--- config.mk ---
export PLATFORM = ihp-sg13g2
export DESIGN_NAME = lut_cfg
export DESIGN_NICKNAME = d
export VERILOG_FILES = /design/src/rtl/lut_pkg.sv /design/src/rtl/lut_cfg_shreg.sv /design/src/rtl/lut_cfg.sv
export SDC_FILE = /design/constraint.sdc
export NUM_CORES = 1
export LEC_CHECK = 0
export BUFFER_PORTS_ARGS = -buffer_cell sg13g2_buf_4
export CAP_MARGIN = 10
export CORE_UTILIZATION = 60
export CTS_BUF_LIST = sg13g2_buf_8 sg13g2_buf_16
export DETAILED_ROUTE_END_ITERATION = 6
export MAX_ROUTING_LAYER = Metal4
export PLACE_DENSITY = 0.92
export SYNTH_ARGS = -nofsm -noshare
export SYNTH_HDL_FRONTEND = slang
export SYNTH_HIERARCHICAL = 1
export SYNTH_SLANG_ARGS = --single-unit
--- constraint.sdc ---
create_clock -name clk -period 1.25 [get_ports clk]
set_input_delay 0.0625 -clock clk [delete_from_list [all_inputs] [get_ports clk]]
set_output_delay 0.0625 -clock clk [all_outputs]
set_load 0.01 [all_outputs]
--- src/rtl/lut_pkg.sv ---
// Shared definitions for the configurable LUT block.
// Holds the upper bound on LUT inputs, the configuration FSM state type
// and a helper that converts an input count into a truth-table width.
package lut_pkg;

  localparam int unsigned K_MAX = 6;

  typedef enum logic [1:0] {
    ST_IDLE   = 2'd0,
    ST_SHIFT  = 2'd1,
    ST_COMMIT = 2'd2
  } lut_state_e;

  function automatic int unsigned tbl_bits(input int unsigned k);
    return 32'd1 << k;
  endfunction

endpackage

--- src/rtl/lut_cfg_shreg.sv ---
// Shadow table shift register and accepted-bit counter for lut_cfg.
// Ports:
//   clk, rst   - clock, synchronous active-high reset (clears shadow and count)
//   clr        - discard shadow contents and zero the count
//   shift      - shift bit_in into the shadow LSB and bump the count
//   bit_in     - serial table bit
//   shadow     - 2^K-bit shadow table (first bit shifted in ends up at the MSB)
//   count      - number of bits accepted since the last clear (K+1 bits)
module lut_cfg_shreg #(
  parameter int unsigned K = 6
) (
  input  logic                clk,
  input  logic                rst,
  input  logic                clr,
  input  logic                shift,
  input  logic                bit_in,
  output logic [(1<<K)-1:0]   shadow,
  output logic [K:0]          count
);

  localparam int unsigned N = 1 << K;
  localparam logic [K:0]  ONE = {{K{1'b0}}, 1'b1};

  logic [N-1:0] shadow_q, shadow_d;
  logic [K:0]   count_q, count_d;

  // Clear is applied before the shift so a bit arriving together with a
  // clear becomes the first bit of the fresh load.
  always_comb begin
    shadow_d = shadow_q;
    count_d  = count_q;
    if (clr) begin
      shadow_d = '0;
      count_d  = '0;
    end
    if (shift) begin
      shadow_d = {shadow_d[N-2:0], bit_in};
      count_d  = count_d + ONE;
    end
  end

  always_ff @(posedge clk) begin
    if (rst) begin
      shadow_q <= '0;
      count_q  <= '0;
    end else begin
      shadow_q <= shadow_d;
      count_q  <= count_d;
    end
  end

  assign shadow = shadow_q;
  assign count  = count_q;

endmodule

--- src/rtl/lut_cfg.sv ---
// Runtime-reconfigurable K-input LUT with a serially loaded shadow table.
// Ports:
//   clk, rst   - clock, synchronous active-high reset
//   i_in       - LUT select inputs, bit 0 is the table index LSB
//   cfg_start  - begin (or restart) a table reload
//   cfg_valid  - cfg_bit is valid this cycle
//   cfg_bit    - serial table bit, highest index first
//   cfg_ready  - bits are being accepted this cycle
//   cfg_done   - one-cycle pulse after a new table has been committed
//   o6         - TBL[i_in]
//   o5         - TBL[{0, i_in[K-2:0]}] (lower half table)
module lut_cfg
  import lut_pkg::*;
#(
  parameter int unsigned       K       = 6,
  parameter logic [(1<<K)-1:0] INIT    = '0,
  parameter bit                OUT_REG = 1'b1
) (
  input  logic         clk,
  input  logic         rst,
  input  logic [K-1:0] i_in,
  input  logic         cfg_start,
  input  logic         cfg_valid,
  input  logic         cfg_bit,
  output logic         cfg_ready,
  output logic         cfg_done,
  output logic         o6,
  output logic         o5
);

  localparam int unsigned N        = tbl_bits(K);
  localparam logic [K:0]  LAST_CNT = {1'b0, {K{1'b1}}};

  if (K < 2 || K > K_MAX) begin : g_bad_k
    $error("lut_cfg: K out of range");
  end

  lut_state_e   state_q, state_d;
  logic [N-1:0] tbl_q, tbl_d;
  logic         cfg_ready_q, cfg_ready_d;
  logic         cfg_done_q, cfg_done_d;

  logic         sh_clr, sh_shift;
  logic [N-1:0] sh_shadow;
  logic [K:0]   sh_count;

  lut_cfg_shreg #(.K(K)) u_shreg (
    .clk    (clk),
    .rst    (rst),
    .clr    (sh_clr),
    .shift  (sh_shift),
    .bit_in (cfg_bit),
    .shadow (sh_shadow),
    .count  (sh_count)
  );

  // cfg_ready/cfg_done are registered, so they are computed for the state
  // being entered rather than the current one.
  always_comb begin
    state_d     = state_q;
    tbl_d       = tbl_q;
    cfg_ready_d = 1'b0;
    cfg_done_d  = 1'b0;
    sh_clr      = 1'b0;
    sh_shift    = 1'b0;
    unique case (state_q)
      ST_IDLE: begin
        if (cfg_start) begin
          sh_clr      = 1'b1;
          state_d     = ST_SHIFT;
          cfg_ready_d = 1'b1;
        end
      end
      ST_SHIFT: begin
        sh_clr      = cfg_start;
        sh_shift    = cfg_valid;
        cfg_ready_d = 1'b1;
        // A restart with a bit in the same cycle only ever holds one bit.
        if (cfg_valid && !cfg_start && sh_count == LAST_CNT) begin
          state_d     = ST_COMMIT;
          cfg_ready_d = 1'b0;
        end
      end
      ST_COMMIT: begin
        tbl_d      = sh_shadow;
        cfg_done_d = 1'b1;
        state_d    = ST_IDLE;
      end
      default: state_d = ST_IDLE;
    endcase
  end

  always_ff @(posedge clk) begin
    if (rst) begin
      state_q     <= ST_IDLE;
      tbl_q       <= INIT;
      cfg_ready_q <= 1'b0;
      cfg_done_q  <= 1'b0;
    end else begin
      state_q     <= state_d;
      tbl_q       <= tbl_d;
      cfg_ready_q <= cfg_ready_d;
      cfg_done_q  <= cfg_done_d;
    end
  end

  assign cfg_ready = cfg_ready_q;
  assign cfg_done  = cfg_done_q;

  if (OUT_REG) begin : g_reg
    logic o6_q, o6_d, o5_q, o5_d;

    always_comb begin
      o6_d = tbl_q[i_in];
      o5_d = tbl_q[{1'b0, i_in[K-2:0]}];
    end

    always_ff @(posedge clk) begin
      if (rst) begin
        o6_q <= 1'b0;
        o5_q <= 1'b0;
      end else begin
        o6_q <= o6_d;
        o5_q <= o5_d;
      end
    end

    assign o6 = o6_q;
    assign o5 = o5_q;
  end else begin : g_comb
    assign o6 = tbl_q[i_in];
    assign o5 = tbl_q[{1'b0, i_in[K-2:0]}];
  end

endmodule

--- ihp-sg13g2_excerpts/config.mk ---
# Some lines of ihp-sg13g2/config.mk
# The design's config.mk overrides what is set with ?=.
export DONT_USE_CELLS += \
sg13g2_lgcp_1 \
sg13g2_sighold \
sg13g2_slgcp_1 \
sg13g2_dfrbp_2
export CORE_MARGIN ?= 17.5
export PLACE_DENSITY ?= 0.65
export MIN_ROUTING_LAYER    ?= Metal2
export MAX_ROUTING_LAYER    ?= Metal5
--- ihp-sg13g2_excerpts/tech.lef ---
# Some lines of ihp-sg13g2/lef/sg13g2_tech.lef
LAYER Metal1
  TYPE ROUTING ;
  DIRECTION HORIZONTAL ;
  PITCH 0.42 ;
  WIDTH 0.16 ;
END Metal1
LAYER Metal2
  TYPE ROUTING ;
  DIRECTION VERTICAL ;
  PITCH 0.48 ;
  WIDTH 0.20 ;
END Metal2
LAYER Metal3
  TYPE ROUTING ;
  DIRECTION HORIZONTAL ;
  PITCH 0.42 ;
  WIDTH 0.20 ;
END Metal3
LAYER Metal4
  TYPE ROUTING ;
  DIRECTION VERTICAL ;
  PITCH 0.48 ;
  WIDTH 0.20 ;
END Metal4
LAYER Metal5
  TYPE ROUTING ;
  DIRECTION HORIZONTAL ;
  PITCH 0.42 ;
  WIDTH 0.20 ;
END Metal5
# Some lines of ihp-sg13g2/lef/sg13g2_stdcell.lef
SITE CoreSite
  CLASS CORE ;
  SIZE 0.48 BY 3.78 ;
END CoreSite
--- ihp-sg13g2_excerpts/setRC.tcl ---
# Some lines of ihp-sg13g2/setRC.tcl
# Resistance in kohm and capacitance in pF, per um of wire. Final timing uses extracted values instead.
set_layer_rc -layer Metal2 -resistance 2.53519E-03 -capacitance 1.69121E-04
set_layer_rc -layer Metal3 -resistance 1.54329E-03 -capacitance 1.82832E-04
set_layer_rc -layer Metal4 -resistance 6.31424E-04 -capacitance 1.66454E-04
set_layer_rc -layer Metal5 -resistance 6.84051E-04 -capacitance 8.57431E-05
set_wire_rc -signal -resistance 2.07259E-03 -capacitance 1.73072E-04
set_wire_rc -clock -resistance 2.48603E-03 -capacitance 1.44812E-04
--- ihp-sg13g2_excerpts/cells.lib ---
/* Parts of the Liberty data used for synthesis and timing (excerpt, values as in the source).
   Cells: for some kinds of gate, the type with the most total area after synthesis (run 1). Some
   cells of the worst setup path after synthesis (run 1) are included. Delay tables are given for
   some arcs of that path, cut to the rows and columns near its slews and loads. Of an arc's
   conditions, only those that set its delay on the path are kept. The other tables are samples, cut
   to their first index points. Everything else is left out. */
/* ihp-sg13g2/lib/sg13g2_stdcell_typ_1p20V_25C.lib */
library (sg13g2_stdcell_typ_1p20V_25C) {
  delay_model : table_lookup;
  capacitive_load_unit (1,pf);
  leakage_power_unit : "1pW";
  time_unit : "1ns";
  voltage_unit : "1V";
  nom_temperature : 25;
  nom_voltage : 1.2;
  operating_conditions (sg13g2_stdcell_typ_1p20V_25C) {
    process : 1;
    temperature : 25;
    voltage : 1.2;
  }
  lu_table_template (TIMING_DELAY_7x7ds1) {
    variable_1 : input_net_transition;
    variable_2 : total_output_net_capacitance;
  }
  power_lut_template (passive_POWER_7x1ds1) {
    variable_1 : input_transition_time;
  }
  cell (sg13g2_a21oi_1) {
    area : 9.072;
    cell_leakage_power : 114.477;
    pin (Y) {
      direction : "output";
      function : "!((A1*A2)+B1)";
    }
    pin (A1) {
      direction : "input";
      capacitance : 0.00301392;
    }
    pin (A2) {
      direction : "input";
      capacitance : 0.00304949;
    }
    pin (B1) {
      direction : "input";
      capacitance : 0.00287829;
    }
  }
  cell (sg13g2_and2_1) {
    area : 9.072;
    pin (X) {
      direction : "output";
      function : "(A*B)";
      timing () {
        related_pin : "B";
        timing_sense : positive_unate;
        timing_type : combinational;
        cell_rise (TIMING_DELAY_7x7ds1) {
          index_1 ("0.0186, 0.0966, 0.174");
          index_2 ("0.001, 0.0234");
          values ( \
            "0.0708644, 0.139707", \
            "0.101782, 0.171414", \
            "0.12286, 0.19369" \
          );
        }
      }
    }
    pin (A) {
      direction : "input";
      capacitance : 0.00254256;
    }
    pin (B) {
      direction : "input";
      capacitance : 0.00253612;
    }
  }
  cell (sg13g2_buf_8) {
    area : 23.5872;
    pin (X) {
      direction : "output";
      function : "A";
      timing () {
        related_pin : "A";
        timing_sense : positive_unate;
        timing_type : combinational;
        cell_rise (TIMING_DELAY_7x7ds1) {
          index_1 ("0.0186, 0.0966");
          index_2 ("0.001, 0.1872");
          values ( \
            "0.0558704, 0.128711", \
            "0.0936785, 0.167695" \
          );
        }
      }
    }
    pin (A) {
      direction : "input";
      capacitance : 0.00856578;
    }
  }
  cell (sg13g2_dfrbpq_1) {
    area : 48.9888;
    cell_leakage_power : 510.516;
    pin (Q) {
      direction : "output";
      function : "IQ";
      timing () {
        related_pin : "CLK";
        timing_sense : non_unate;
        timing_type : rising_edge;
        cell_rise (TIMING_DELAY_7x7ds1) {
          index_1 ("0.0186, 0.0966");
          index_2 ("0.001, 0.0234");
          values ( \
            "0.156312, 0.221556", \
            "0.193883, 0.259702" \
          );
        }
      }
    }
    pin (CLK) {
      direction : "input";
      capacitance : 0.00276968;
      internal_power () {
        rise_power (passive_POWER_7x1ds1) {
          index_1 ("0.0186, 0.0966, 0.174");
          values ( \
            "0.0110468, 0.0106605, 0.0106869" \
          );
        }
      }
    }
    pin (D) {
      direction : "input";
      capacitance : 0.00141962;
    }
    pin (RESET_B) {
      direction : "input";
      capacitance : 0.00508666;
    }
    ff (IQ,IQN) {
      clear : "RESET_B'";
      clocked_on : "CLK";
      next_state : "D";
    }
  }
  cell (sg13g2_mux2_1) {
    area : 18.144;
    pin (X) {
      direction : "output";
      function : "(!S*A0)+(S*A1)";
      timing () {
        related_pin : "S";
        timing_sense : negative_unate;
        timing_type : combinational;
        when : "(A0 * !A1)";
        cell_fall (TIMING_DELAY_7x7ds1) {
          index_1 ("0.0186, 0.0966, 0.174, 0.3294");
          index_2 ("0.001, 0.0234");
          values ( \
            "0.138607, 0.204684", \
            "0.171992, 0.237997", \
            "0.193266, 0.259153", \
            "0.223782, 0.289763" \
          );
        }
      }
    }
    pin (A0) {
      direction : "input";
      capacitance : 0.00278055;
    }
    pin (A1) {
      direction : "input";
      capacitance : 0.00288461;
    }
    pin (S) {
      direction : "input";
      capacitance : 0.00505031;
    }
  }
  cell (sg13g2_nand2_1) {
    area : 7.2576;
    cell_leakage_power : 81.2456;
    pin (Y) {
      direction : "output";
      function : "!(A*B)";
    }
    pin (A) {
      direction : "input";
      capacitance : 0.00288593;
    }
    pin (B) {
      direction : "input";
      capacitance : 0.00297812;
    }
  }
  cell (sg13g2_nand3_1) {
    area : 9.072;
    pin (Y) {
      direction : "output";
      function : "!(A*B*C)";
      timing () {
        related_pin : "C";
        timing_sense : negative_unate;
        timing_type : combinational;
        cell_fall (TIMING_DELAY_7x7ds1) {
          index_1 ("0.0186, 0.0966, 0.174");
          index_2 ("0.001, 0.0234, 0.039");
          values ( \
            "0.0571511, 0.192513, 0.285443", \
            "0.0828929, 0.223763, 0.317191", \
            "0.099889, 0.250183, 0.344842" \
          );
        }
      }
    }
    pin (A) {
      direction : "input";
      capacitance : 0.00287977;
    }
    pin (B) {
      direction : "input";
      capacitance : 0.00300949;
    }
    pin (C) {
      direction : "input";
      capacitance : 0.00297917;
    }
  }
  cell (sg13g2_nor2b_1) {
    area : 9.072;
    pin (Y) {
      direction : "output";
      function : "!(A+!B_N)";
      timing () {
        related_pin : "B_N";
        timing_sense : positive_unate;
        timing_type : combinational;
        cell_rise (TIMING_DELAY_7x7ds1) {
          index_1 ("0.0186, 0.0966");
          index_2 ("0.001, 0.0234");
          values ( \
            "0.0718906, 0.203199", \
            "0.105429, 0.236985" \
          );
        }
      }
    }
    pin (A) {
      direction : "input";
      capacitance : 0.00292348;
    }
    pin (B_N) {
      direction : "input";
      capacitance : 0.00226593;
    }
  }
}
## Yosys cells after proc, flatten, opt, wreduce, memory -nomap -nowiden

Index checks and enable logic that the tools add are counted.

- Add/sub/neg operators: 1
- Multiplexer cells: 17
- Equality and inequality tests: 5
- Reduce and logical (&&, ||, !) cells: 6
- Magnitude comparators: 2

Operator list:

| cell | count |
|---|---|
| $mux 64 | 2 |
| $mux 7 | 2 |
| $add 7x1->7 const B | 1 |
| $eq 7x6->1 const B | 1 |
| $lt 5x7->1 const B | 1 |
| $lt 6x7->1 const B | 1 |
| $bmux 1 s6 | 1 |
| $mux 1 | 6 |
| $bmux 1 s5 | 1 |
| $mux 2 | 2 |
| $ne 2x2->1 const B | 2 |
| $pmux 1 s2 | 2 |
| $pmux 2 s2 | 1 |
| $eq 2x1->1 const B | 1 |
| $eq 2x2->1 const B | 1 |
| $logic_and 1x1->1 | 2 |
| $logic_not 2->1 | 1 |
| $reduce_and 2->1 | 1 |
| $reduce_bool 2->1 | 1 |
| $logic_not 1->1 | 1 |

- Register bits: 141
- Bits of input ports: 11

## Depth between registers and ports, before layout

Gate-level depths: netlist (run 1).

- Word-level depth: 5
- Mapped depth: 7
- Depth with buffers taken out: 5

## Cells and area by module

The synthesis (run 1) kept the hierarchy.

By module, submodules not included:

| module | cells an instance | area each (um^2) | seq. area each (um^2) | instances |
|---|---|---|---|---|
| lut_cfg | 342 | 6,314.1 | 3,429.2 | 1 |
| lut_cfg_shreg | 314 | 5,577.4 | 3,478.2 | 1 |

## Worst setup path after synthesis (run 1)

No wires, ideal clock.

- Kind: register to register
- Start: reg state_q[0]
- End: reg u_shreg.count_q[6] (netlist: u_shreg/count[6])
- Data arrival time: 1,022 ps
- Data required time: 1,128 ps
- Cell stages (with the launch flop): 7
- Path slack: 106 ps
- Period minus slack after synthesis: 1,144 ps
- Library setup time: 122 ps
- Buffers on the path: 1
- Path through: dfrbpq_1 nor2b_1 and2_1 buf_8 nand3_1 nor4_2 mux2_1

- Elaborated cells on any way between the ends: 7
- Those cells by class: 1 x add/sub; 1 x eq/ne; 4 x mux; 1 x reduce/logical

RTL lines:

| item | RTL line | source |
|---|---|---|
| start, declared | lut_cfg.sv:38 | `lut_state_e state_q, state_d;` |
| start signal, assigned | lut_cfg.sv:100 | `state_q <= state_d;` |
| $eq 2x1->1 | lut_cfg.sv:66 | `unique case (state_q)` |
| $mux 1 | lut_cfg.sv:66 |  |
| via sh_shift | lut_cfg.sv:43 | `logic sh_clr, sh_shift;` |
| $mux 7 | lut_cfg_shreg.sv:36 | `if (shift) begin` |
| end signal, assigned | lut_cfg_shreg.sv:48 | `count_q <= count_d;` |
| end, declared | lut_cfg_shreg.sv:25 | `logic [K:0] count_q, count_d;` |

The timed path passes the listed nets, and every way through them passes these cells.
A chain may end at the register's enable or synchronous reset.

## Worst setup path after layout (run 1)

- Start: reg state_q[0]
- End: reg u_shreg.shadow_q[4] (netlist: u_shreg/shadow[4])

- Elaborated cells on any way between the ends: 6
- Those cells by class: 1 x eq/ne; 4 x mux; 1 x reduce/logical

RTL lines:

| item | RTL line | source |
|---|---|---|
| $eq 2x1->1 | lut_cfg.sv:66 |  |
| $mux 1 | lut_cfg.sv:66 |  |
| via sh_shift | lut_cfg.sv:43 |  |
| $mux 64 | lut_cfg_shreg.sv:36 |  |
| end signal, assigned | lut_cfg_shreg.sv:47 | `shadow_q <= shadow_d;` |
| end, declared | lut_cfg_shreg.sv:24 | `logic [N-1:0] shadow_q, shadow_d;` |

The timed path passes the listed nets, and every way through them passes these cells. The select of a mux whose other input is x is not followed.

## Cells and area after synthesis (run 1), for the excerpt's cell types

Instances and area:

| cell type | count | total area (um^2) |
|---|---|---|
| dfrbpq_1 | 141 | 6,907.4 |
| nand2_1 | 194 | 1,408.0 |
| a21oi_1 | 130 | 1,179.4 |
| buf_8 | 3 | 70.8 |
| mux2_1 | 3 | 54.4 |
| nand3_1 | 6 | 54.4 |
| nor2b_1 | 5 | 45.4 |
| and2_1 | 2 | 18.1 |
| other types (22) | 172 | 2,153.7 |
| all cells | 656 | 11,891.5 |

## Cell delays on the worst setup path before layout (run 1)

No wires, ideal clock.

- Kind: register to register
- Clock arrival at the launching flip-flop: 0.0000 ns

Arcs:

| cell type | pins | edges | slew at the input (ns) | load (pF) | cell delay (ns) | arrival at the output (ns) |
|---|---|---|---|---|---|---|
| dfrbpq_1 | CLK to Q | rise to rise | 0.0000 | 0.0140 | 0.1850 | 0.1850 |
| nor2b_1 | B_N to Y | rise to rise | 0.0669 | 0.0052 | 0.1170 | 0.3020 |
| and2_1 | B to X | rise to rise | 0.0684 | 0.0087 | 0.1145 | 0.4165 |
| buf_8 | A to X | rise to rise | 0.0493 | 0.0149 | 0.0763 | 0.4927 |
| nand3_1 | C to Y | rise to fall | 0.0225 | 0.0222 | 0.1870 | 0.6798 |
| nor4_2 | C to Y | fall to rise | 0.2038 | 0.0051 | 0.1615 | 0.8412 |
| mux2_1 | S to X | rise to fall | 0.1241 | 0.0014 | 0.1808 | 1.0221 |

- Data arrival time: 1.0221 ns
- Data required time: 1.1283 ns
- Path slack: 0.1062 ns

==> results.yml, run 1 <==
synthesis:
  synth.largest_area_cell: "dfrbpq_1"
  netlist_instances: 656
  ys_types: 30
  synth.area.top_cells: "dfrbpq_1 (58%), nand2_1 (12%), a21oi_1 (9.9%), mux4_1 (5.8%), nand2b_1 (4.9%)"
  synth_warnings: 4
  synthesis.area_sq_mm: 0.01189
  ys_ff_latch: 141
  yosysSeqAreaShare_pct: 58.09
  syn_avg_cell_area_sq_um: 18.13
  synth_top_area_share_pct: 58.09
global_routing:
  grt_util_all_layers_pct: 16.26
  grt_pass1_vias: 5644
  grt-ovfl-total: 0
  antenna_found_initial: 0
  grt_pass1_wl_mm: 40.91
  grt_max_degree: 17
final_layout:
  final_core_util_pct: 78.61
  fin_cells: 902
  final_common_cell: "nand2_1"
  fillers: 642
  diodes: 0
  area_growth_pct: 26.09
  final_cell_mix: "nand2_1 (192), tiehi (141), dfrbpq_1 (140)"
  drive_above_1_share_pct: 10.98
  design_area_sq_mm: 0.01499
  nets: 902
worst_setup_path:
  cp.arrival_ns: 1.45
  ff2ff_setup_slack_ns: 0.03
  worstSetupStartpoint: "state_q[0]"
  crit_chain: "nor2b_2 > and2_2 > buf_2 > buf_1 > nand2_1 > a21oi_1"
  cp.required_ns: 1.48
  start_kind: "flip-flop"
  r2r-end: "u_shreg/shadow[4]"
  regToRegStartpoint: "state_q[0]"
  slowest_delay_ns: 0.21
  endpoint_kind: "flip-flop"
  endpoint: "u_shreg/shadow[4]"
  crit_slowest_cell: "dfrbpq_2"
  rr_worst_depth: 6
  worst-path-max-fanout: 8
  worstSetupPathType: "reg2reg"
die:
  start_util_pct: 62.35
  coreArea_sq_mm: 0.01907
  nWellTaps: 0
  dieArea_sq_mm: 0.03090
  die_w_microns: 175.8
  pin_count: 15
  rows: 36
  die-height_microns: 175.8
power_and_ir_drop:
  vdd_drop_max_v: 0.009503
  finalPower_mw: 12.02
  pwr-share-comb_pct: 3.2
  power_leakage_nw: 376.5
  power_frac_clock_pct: 45.9
  switching_share_pct: 15.85
  p_seq_share_pct: 51.0
  internal-power_mw: 10.12
  p_switching_mw: 1.906
  p_per_area_mw_per_mm2: 802.0
sta:
  tightest_slew_ns: 0.2404
  period_share_pct: 97.69
  hold_viol_final: 0
  slew_violations: 0
  max_slew_margin_pct: 90.41
  fin_skew_ns: 0.005014
  fmax_ghz: 0.8190
  drv_fanout: 1
  min_period_ns: 1.221
  setup_viol: 0
cts:
  cts_tree: "done"
  cts_made_buffers: 49
  cts-root-buf: "buf_8"
  ctsHtreeMaxLevel: 5
  clock_latency_ns: 0.36
  clkTransAtPathRegs_ns: 0.03
  cts_buffer_depth: 3
  clkSinkCount: 141
  postCtsSetupBuffers: 0
detailed_routing:
  vias: 5789
  drt-metal2-wl_mm: 13.98
  postRouteAntennaNets: 0
  drt_iter0_drc: 592
  viasPerCell: 6.418
  wl_mm: 26.13
  dr.pass1.iters: 7
  metal3WireLength_mm: 9.264
  wire_per_inst_microns: 28.96
  drcViolationCount: 0
  dr_wl_metal4_mm: 2.879
outcome:
  violations: "fanout limit"
  run_status: "finished with violations"
job:
  maxCapViolCount: 0
hold_path:
  hold_path_depth: 6
  hp-class: "in2reg"
place:
  placed_area_sq_mm: 0.01327
  hpwlAfterDp_mm: 15.70
  gp_congestion: 0.5480
  portBuffers: 14
  dp_cells: 834
-- cells by family (layout without fill, tap and decap cells) --
kind of cell,count (synthesis),count (layout),synth area share (%)
AND/OR/NAND/NOR,296,296,19.77
AO/OA/AOI/OAI,136,136,10.44
XOR/XNOR,4,4,0.4883
multiplexers,21,21,6.225
buffers and inverters,56,163,4.867
other,2,141,0.1221
flip-flops,141,141,58.09
-- final cells by class --
cell class	count	area (sq um)	area share [%]
multi-input combinational	457	4418	29.47
clock buffer	49	1504	10.03
tie	141	1023	6.825
timing repair buffer	96	1041	6.946
clock inverter	13	70.76	0.4719
sequential	141	6909	46.08
inverter	5	27.22	0.1815
-- per-stage QoR --
| step | TNS, ns | hold WS (ns) | setup slack, ns |
|---|---|---|---|
| floorplan | 0 | 0.1184 | 0.1063 |
| global placement | 0 | 0.2663 | 0.1562 |
| detailed placement | 0 | 0.2677 | 0.04627 |
| CTS | 0 | 0.1658 | 0.003337 |
| global route | -0.01255 | 0.1976 | -0.01003 |
| finish | 0 | 0.1894 | 0.02892 |
-- synthesized netlist by cell type --
cell,count
and3_1,1
nand3_1,6
buf_4,2
a21oi_1,130
nand4_1,2
xor2_1,3
nor2_1,11
mux2_1,3
o21ai_1,4
buf_16,3
inv_1,5
mux4_1,18
buf_1,41
xnor2_1,1
a22oi_1,1
and2_1,2
nor2b_1,5
or2_1,1
nor3_1,3
dfrbpq_1,141
nor4_2,1
nor4_1,3
buf_2,2
nand2_1,194
tiehi,2
nand2b_1,64
a221oi_1,1
or3_1,2
or4_1,1
buf_8,3
-- layer usage --
layer | global-route usage (%) | up-vias | share of wire, %
Metal1 | - | 2657 | -
Metal2 | 33.34 | 2724 | 54
Metal3 | 14.16 | 408 | 35
Metal4 | 1.914 | 0 | 11
Metal5 | - | - | 0
-- sequential cells by signal, summed over array words and instances, names as in the netlist --
| signal | cells |
|---|---|
| o6 | 1 |
| u_shreg/shadow | 64 |
| state_q | 2 |
| tbl_q | 64 |
| cfg_done | 1 |
| cfg_ready | 1 |
| o5 | 1 |
| u_shreg/count | 7 |
-- critical path: cells and delay by family, from the launching register on --
| family | cells | cell delay [ns] |
|---|---|---|
| and+or+nand+nor | 3 | 0.42 |
| DFF | 1 | 0.21 |
| AOI/OAI and AO/OA | 1 | 0.10 |
| buffers and inverters | 2 | 0.35 |
-- power by group through the flow --
stage / Clock [mW] / Combinational, mW / Sequential [mW]
after global routing: 5.77 / 0.404 / 6.13
after floorplan: 0 / 0.257 / 6.18
final: 5.52 / 0.379 / 6.13
after detailed placement: 0 / 0.328 / 6.18
after global placement: 0 / 0.318 / 6.18
after CTS: 5.49 / 0.347 / 6.13
-- worst min-delay path by stage --
stage | startpoint | end
2_1_floorplan | rst | u_shreg/count[0]
3_3_place_gp | rst | cfg_ready
3_5_place_dp | rst | cfg_ready
4_1_cts | i_in[2] | o5
5_1_grt | i_in[2] | o5
6_report | i_in[2] | o5
-- repair_timing --
action | in CTS | in global routing
resized for setup | 0 | 13
hold buffers | 6 | 0
setup endpoints to repair | 0 | 57
hold endpoints to repair | 6 | 0
Power figures use the tool's default switching activity.
==> inputs of run 2 (changes only) <==
--- a/config.mk
+++ b/config.mk
@@ -11,8 +11,7 @@
 export CTS_BUF_LIST = sg13g2_buf_8 sg13g2_buf_16
 export DETAILED_ROUTE_END_ITERATION = 6
 export MAX_ROUTING_LAYER = Metal4
-export PLACE_DENSITY = 0.92
+export PLACE_DENSITY_LB_ADDON = 0.05
 export SYNTH_ARGS = -nofsm -noshare
 export SYNTH_HDL_FRONTEND = slang
-export SYNTH_HIERARCHICAL = 1
 export SYNTH_SLANG_ARGS = --single-unit
==> run 2 against run 1 <==
The run still ends with fanout limit unresolved. Via count shrank 13%. Synthesized cell count grew 0.15%. Sequential share of layout area grew 0.61 points. Design area shrank 1.3%. Register-to-register slack gained 0.08 ns. Cell count grew 0.33%. Clock skew grew 0.0029 ns. Wire length shrank 23%. Global-route usage shrank 3.6 points. Combinational power shrank 14%. Worst hold slack lost 0.057 ns. Sequential power is essentially flat. Largest cell class unchanged. Highest routed layer unchanged.
==> results.yml, run 2 <==
power_and_ir_drop:
  pwr-share-comb_pct: 2.7
  finalPower_mw: 11.90
  internal-power_mw: 10.08
  p_per_area_mw_per_mm2: 804.4
  p_seq_share_pct: 51.5
  p_switching_mw: 1.819
  switching_share_pct: 15.29
  vdd_drop_max_v: 0.03310
  power_leakage_nw: 365.7
  power_frac_clock_pct: 45.8
place:
  hpwlAfterDp_mm: 14.54
  placed_area_sq_mm: 0.01310
  dp_cells: 836
  dp_worst_setup_slack_ns: 0.1134
  portBuffers: 14
  gp_congestion: 0.5548
worst_setup_path:
  worstSetupPathType: "reg2reg"
  cp.required_ns: 1.48
  slowest_delay_ns: 0.23
  crit_slowest_cell: "dfrbpq_1"
  worst-path-buf-inv: 3
  cp_common_cell: "buf_2"
  worst-path-max-fanout: 8
  endpoint_kind: "flip-flop"
  crit_chain: "nor2b_1 > buf_2 > buf_2 > buf_1 > nand2_1 > a21oi_1"
  start_kind: "flip-flop"
  cp.arrival_ns: 1.37
  cp_top_family: "buffers and inverters"
sta:
  setup_tns_ns: 0
  tightest_slew_ns: 0.1937
  drv_fanout: 1
  max_slew_margin_pct: 92.27
  worst_slack_ns: 0.1094
  setup_viol: 0
  hold_viol_final: 0
  fin_skew_ns: 0.007896
  min_period_ns: 1.141
  period_share_pct: 91.25
  slew_violations: 0
  fmax_ghz: 0.8767
  holdWs_ns: 0.1322
  rsz0062_at_grt: "false"
final_layout:
  nets: 905
  fin_cells: 905
  multi_input_area_sq_mm: 0.004302
  design_area_sq_mm: 0.01479
  register_area_sq_mm: 0.006907
  drive_above_1_share_pct: 9.724
  diodes: 0
  final_cell_mix: "nand2_1 (260), dfrbpq_1 (141), tiehi (141)"
  final_core_util_pct: 77.84
  area_growth_pct: 25.58
  final_common_cell: "nand2_1"
  fillers: 743
die:
  rows: 36
  pin_count: 15
  die_w_microns: 175.1
  start_util_pct: 61.98
  dieArea_sq_mm: 0.03067
  coreArea_sq_mm: 0.01901
  nWellTaps: 0
  die-height_microns: 175.1
synthesis:
  yosysSeqAreaShare_pct: 58.63
  synth_compound_area_share_pct: 10.01
  synth_comb_area_leader: "simple AND/OR/NAND/NOR gates"
  synthMuxAreaShare_pct: 6.268
  synth_warnings: 1
  ys_ff_latch: 141
  synth_flop_cell: "dfrbpq_1"
  ys_types: 30
  synth.most_common_cell: "nand2_1"
  synth.area.top_cells: "dfrbpq_1 (59%), nand2_1 (16%), a21oi_1 (9.9%), mux4_1 (5.5%), buf_2 (2.2%)"
  synth-simple-area-share_pct: 19.33
  synth_commonest_cells: "nand2_1 (260), dfrbpq_1 (141), a21oi_1 (129)"
  synth.largest_area_cell: "dfrbpq_1"
  synth-xor-area-share_pct: 0.8625
  syn_avg_cell_area_sq_um: 17.93
  synth_top_area_share_pct: 58.63
  synthesis.area_sq_mm: 0.01178
  netlist_instances: 657
job:
  maxCapViolCount: 0
cts:
  cts_tree: "done"
  cts_made_buffers: 49
  clkTransAtPathRegs_ns: 0.03
  ctsHtreeMaxLevel: 5
  cts_buffer_depth: 3
  cts-root-buf: "buf_8"
  clkSinkCount: 141
  clock_latency_ns: 0.36
global_routing:
  grt_pass1_vias: 5244
  grt_pass1_wl_mm: 32.77
  antenna_found_initial: 0
  grt_util_all_layers_pct: 12.63
  grt-ovfl-total: 0
  grt_max_degree: 17
detailed_routing:
  viasPerCell: 5.555
  wl_mm: 19.99
  drt_iter0_drc: 276
  wire_per_inst_microns: 22.09
  dr.pass1.iters: 4
  postRouteAntennaNets: 0
  drcViolationCount: 0
  vias: 5027
hold_path:
  hp-class: "in2reg"
outcome:
  violations: "fanout limit"
  run_status: "finished with violations"
==> run 2: cells by family (layout without fill, tap and decap cells) <==
logic type | after synthesis | after routing
simple gates | 301 | 301
other cells | 1 | 141
flops | 141 | 141
mux | 22 | 22
buf+inv | 55 | 163
compound gates | 130 | 130
xor+xnor | 7 | 7
==> run 2: path summary, 6_finish.rpt <==
check | slack, ns | from | endpoint | cells past startpoint
max | 0.11 | state_q[1] | tbl_q[14] | 6
min | 0.13 | i_in[2] | o5 | 4
max reg2reg | 0.11 | state_q[1] | tbl_q[14] | 6
min reg2reg | 0.30 | tbl_q[37] | tbl_q[37] | 2
==> run 2: worst register-to-register path, stage delays in order, from the launching register on <==
cell and delay (ns):
dfrbpq_1 0.23, nor2b_1 0.16, buf_2 0.17, buf_2 0.12, buf_1 0.15, nand2_1 0.11
a21oi_1 0.08
==> run 2: routing by layer <==
layer   global-route usage (%)  vias to the layer above  part of all wire (%)  routed length [microns]
Metal4                  0.1622                        0                   3.3                      654
Metal2                   24.24                     2287                    55                    11070
Metal5                       -                        -                     0                        0
Metal3                   13.30                       93                    41                     8269
Metal1                       -                     2647                     -                        -
==> run 2: layout make-up <==
cell class | count | area share (%)
sequential | 141 | 46.69
multi-input combinational | 460 | 29.08
clock buffer | 49 | 10.17
tie | 141 | 6.917
timing repair buffer | 98 | 6.549
clock inverter | 13 | 0.4783
inverter | 3 | 0.1226
==> run 2: power groups by stage <==
stage	clock, mW	combinational, mW	sequential (mW)
finish	5.45	0.325	6.13
CTS	5.48	0.313	6.13
global placement	0	0.293	6.18
detailed placement	0	0.296	6.18
global route	5.71	0.353	6.13
floorplan	0	0.225	6.18
==> run 2: what timing repair did <==
action | 4_1_cts | 5_1_grt
setup buffers | 0 | 0
gates resized for setup | 0 | 1
setup endpoints to repair | 0 | 1
hold endpoints to repair | 8 | 0
hold buffers | 7 | 0
==> inputs of run 3 (changes only) <==
--- a/config.mk
+++ b/config.mk
@@ -7,6 +7,7 @@
 export LEC_CHECK = 0
 export BUFFER_PORTS_ARGS = -buffer_cell sg13g2_buf_4
 export CAP_MARGIN = 10
+export CORE_MARGIN = 22
 export CORE_UTILIZATION = 60
 export CTS_BUF_LIST = sg13g2_buf_8 sg13g2_buf_16
 export DETAILED_ROUTE_END_ITERATION = 6
==> run 3 against run 2 <==
The run still ends with fanout limit unresolved. Utilization fell by 0.11 points. Worst hold slack got worse by 0.093 ns. Sequential share of layout area rose by 0.063 points. Clock power barely moved. Global-route usage fell by 0.96 points. Sequential power barely moved. Combinational power fell by 2%. Largest cell class unchanged.
==> results.yml, run 3 (synthesis results as in run 2) <==
outcome:
  run_status: "finished with violations"
  violations: "fanout limit"
sta:
  slew_violations: 0
  setup_tns_ns: 0
  min_period_ns: 1.168
  drv_fanout: 1
  period_share_pct: 93.41
  rsz0062_at_grt: "false"
  fin_skew_ns: 0.004067
  hold_viol_final: 0
  fmax_ghz: 0.8564
  setup_viol: 0
  tightest_slew_ns: 0.2218
  holdWs_ns: 0.03897
  max_slew_margin_pct: 91.16
die:
  rows: 36
  coreArea_sq_mm: 0.01901
  die_w_microns: 184.1
  start_util_pct: 61.98
  pin_count: 15
  dieArea_sq_mm: 0.03390
  die-height_microns: 184.1
  nWellTaps: 0
final_layout:
  area_growth_pct: 25.41
  final_common_cell: "nand2_1"
  nets: 912
  drive_above_1_share_pct: 8.333
  fin_cells: 912
  diodes: 0
  final_cell_mix: "nand2_1 (260), dfrbpq_1 (141), tiehi (141)"
worst_setup_path:
  cp.required_ns: 1.47
  endpoint_kind: "flip-flop"
  start_kind: "flip-flop"
  worst-path-max-fanout: 2
  cp.arrival_ns: 1.38
  worstSetupPathType: "reg2reg"
detailed_routing:
  dr.pass1.iters: 4
  drcViolationCount: 0
  wire_per_inst_microns: 22.27
  wl_mm: 20.31
  drt_iter0_drc: 209
  postRouteAntennaNets: 0
  vias: 5123
  viasPerCell: 5.617
global_routing:
  grt_util_all_layers_pct: 11.67
  grt_pass1_vias: 5289
  grt_max_degree: 17
  grt_pass1_wl_mm: 33.03
  antenna_found_initial: 0
  grt-ovfl-total: 0
power_and_ir_drop:
  p_seq_share_pct: 51.5
  p_switching_mw: 1.822
  switching_share_pct: 15.31
  power_frac_clock_pct: 45.8
  p_per_area_mw_per_mm2: 805.2
  power_leakage_nw: 359.1
  pwr-share-comb_pct: 2.7
  internal-power_mw: 10.08
  vdd_drop_max_v: 0.01291
place:
  dp_cells: 843
  gp_congestion: 0.5696
  hpwlAfterDp_mm: 14.76
  portBuffers: 14
cts:
  cts-root-buf: "buf_8"
  ctsHtreeMaxLevel: 5
  clock_latency_ns: 0.36
  cts_made_buffers: 49
  postCtsSetupBuffers: 0
  clkTransAtPathRegs_ns: 0.03
  cts_buffer_depth: 3
  cts_resized: 0
  clkSinkCount: 141
  cts_tree: "done"
job:
  maxCapViolCount: 0
hold_path:
  hp-class: "in2reg"
## run 3: changes by cell type in the layout (fill, tap and decap cells not counted)
cell,before,now
nand2b_1,4,5
nand2b_2,1,0
buf_4,19,16
buf_2,13,7
buf_8,35,33
buf_1,57,75
## run 3: critical path: stages (launching register included)
cell and delay, ns:
dfrbpq_1 0.20, mux4_1 0.19, mux2_1 0.11, nor3_2 0.04
dlygate4sd3_1 0.37, nor4_1 0.11
## run 3: power by group through the flow
| stage | clock, mW | sequential, mW | combinational [mW] |
|---|---|---|---|
| floorplan | 0 | 6.18 | 0.225 |
| global placement | 0 | 6.18 | 0.287 |
| detailed placement | 0 | 6.18 | 0.292 |
| CTS | 5.47 | 6.13 | 0.308 |
| global route | 5.68 | 6.13 | 0.351 |
| finish | 5.45 | 6.13 | 0.320 |
## run 3: final cells by class
class                           instances  area [sq um]
Sequential cell                       141          6907
Multi-Input combinational cell        460          4296
Fill cell                             760          4233
Clock buffer                           49          1504
Tie cell                              141          1023
Timing Repair Buffer                  105         954.4
Clock inverter                         13         70.76
Inverter                                3         18.14
## run 3: stage by stage
step                      area [sq um]  power, mW  util, %  setup slack, ns
after global placement           13090      6.466    68.84           0.1488
after detailed placement         13090      6.471    68.84           0.1163
after floorplan                  12800      6.403        -           0.3266
after global routing             14770      12.16    77.73          0.01024
final                            14770      11.90    77.73          0.08235
after CTS                        14770      11.91    77.73          0.08939
## run 3: repair_timing
item,in CTS,in global routing
setup endpoints to repair,0,0
hold endpoints to repair,8,0
hold buffers,7,0
## run 3: path summary, 6_finish.rpt
| check | startpoint | to | slack [ns] | cells past startpoint |
|---|---|---|---|---|
| max | tbl_q[4] | o5 | 0.08 | 5 |
| max reg2reg | tbl_q[4] | o5 | 0.08 | 5 |
| min | i_in[4] | o6 | 0.04 | 4 |
| min reg2reg | tbl_q[47] | tbl_q[47] | 0.30 | 2 |
## run 3: metal layers
metal | track usage, % | vias up | wire length (microns)
Metal2 | 22.27 | 2327 | 11110
Metal5 | - | - | 0
Metal4 | 0.3069 | 0 | 832
Metal1 | - | 2671 | -
Metal3 | 12.25 | 125 | 8361
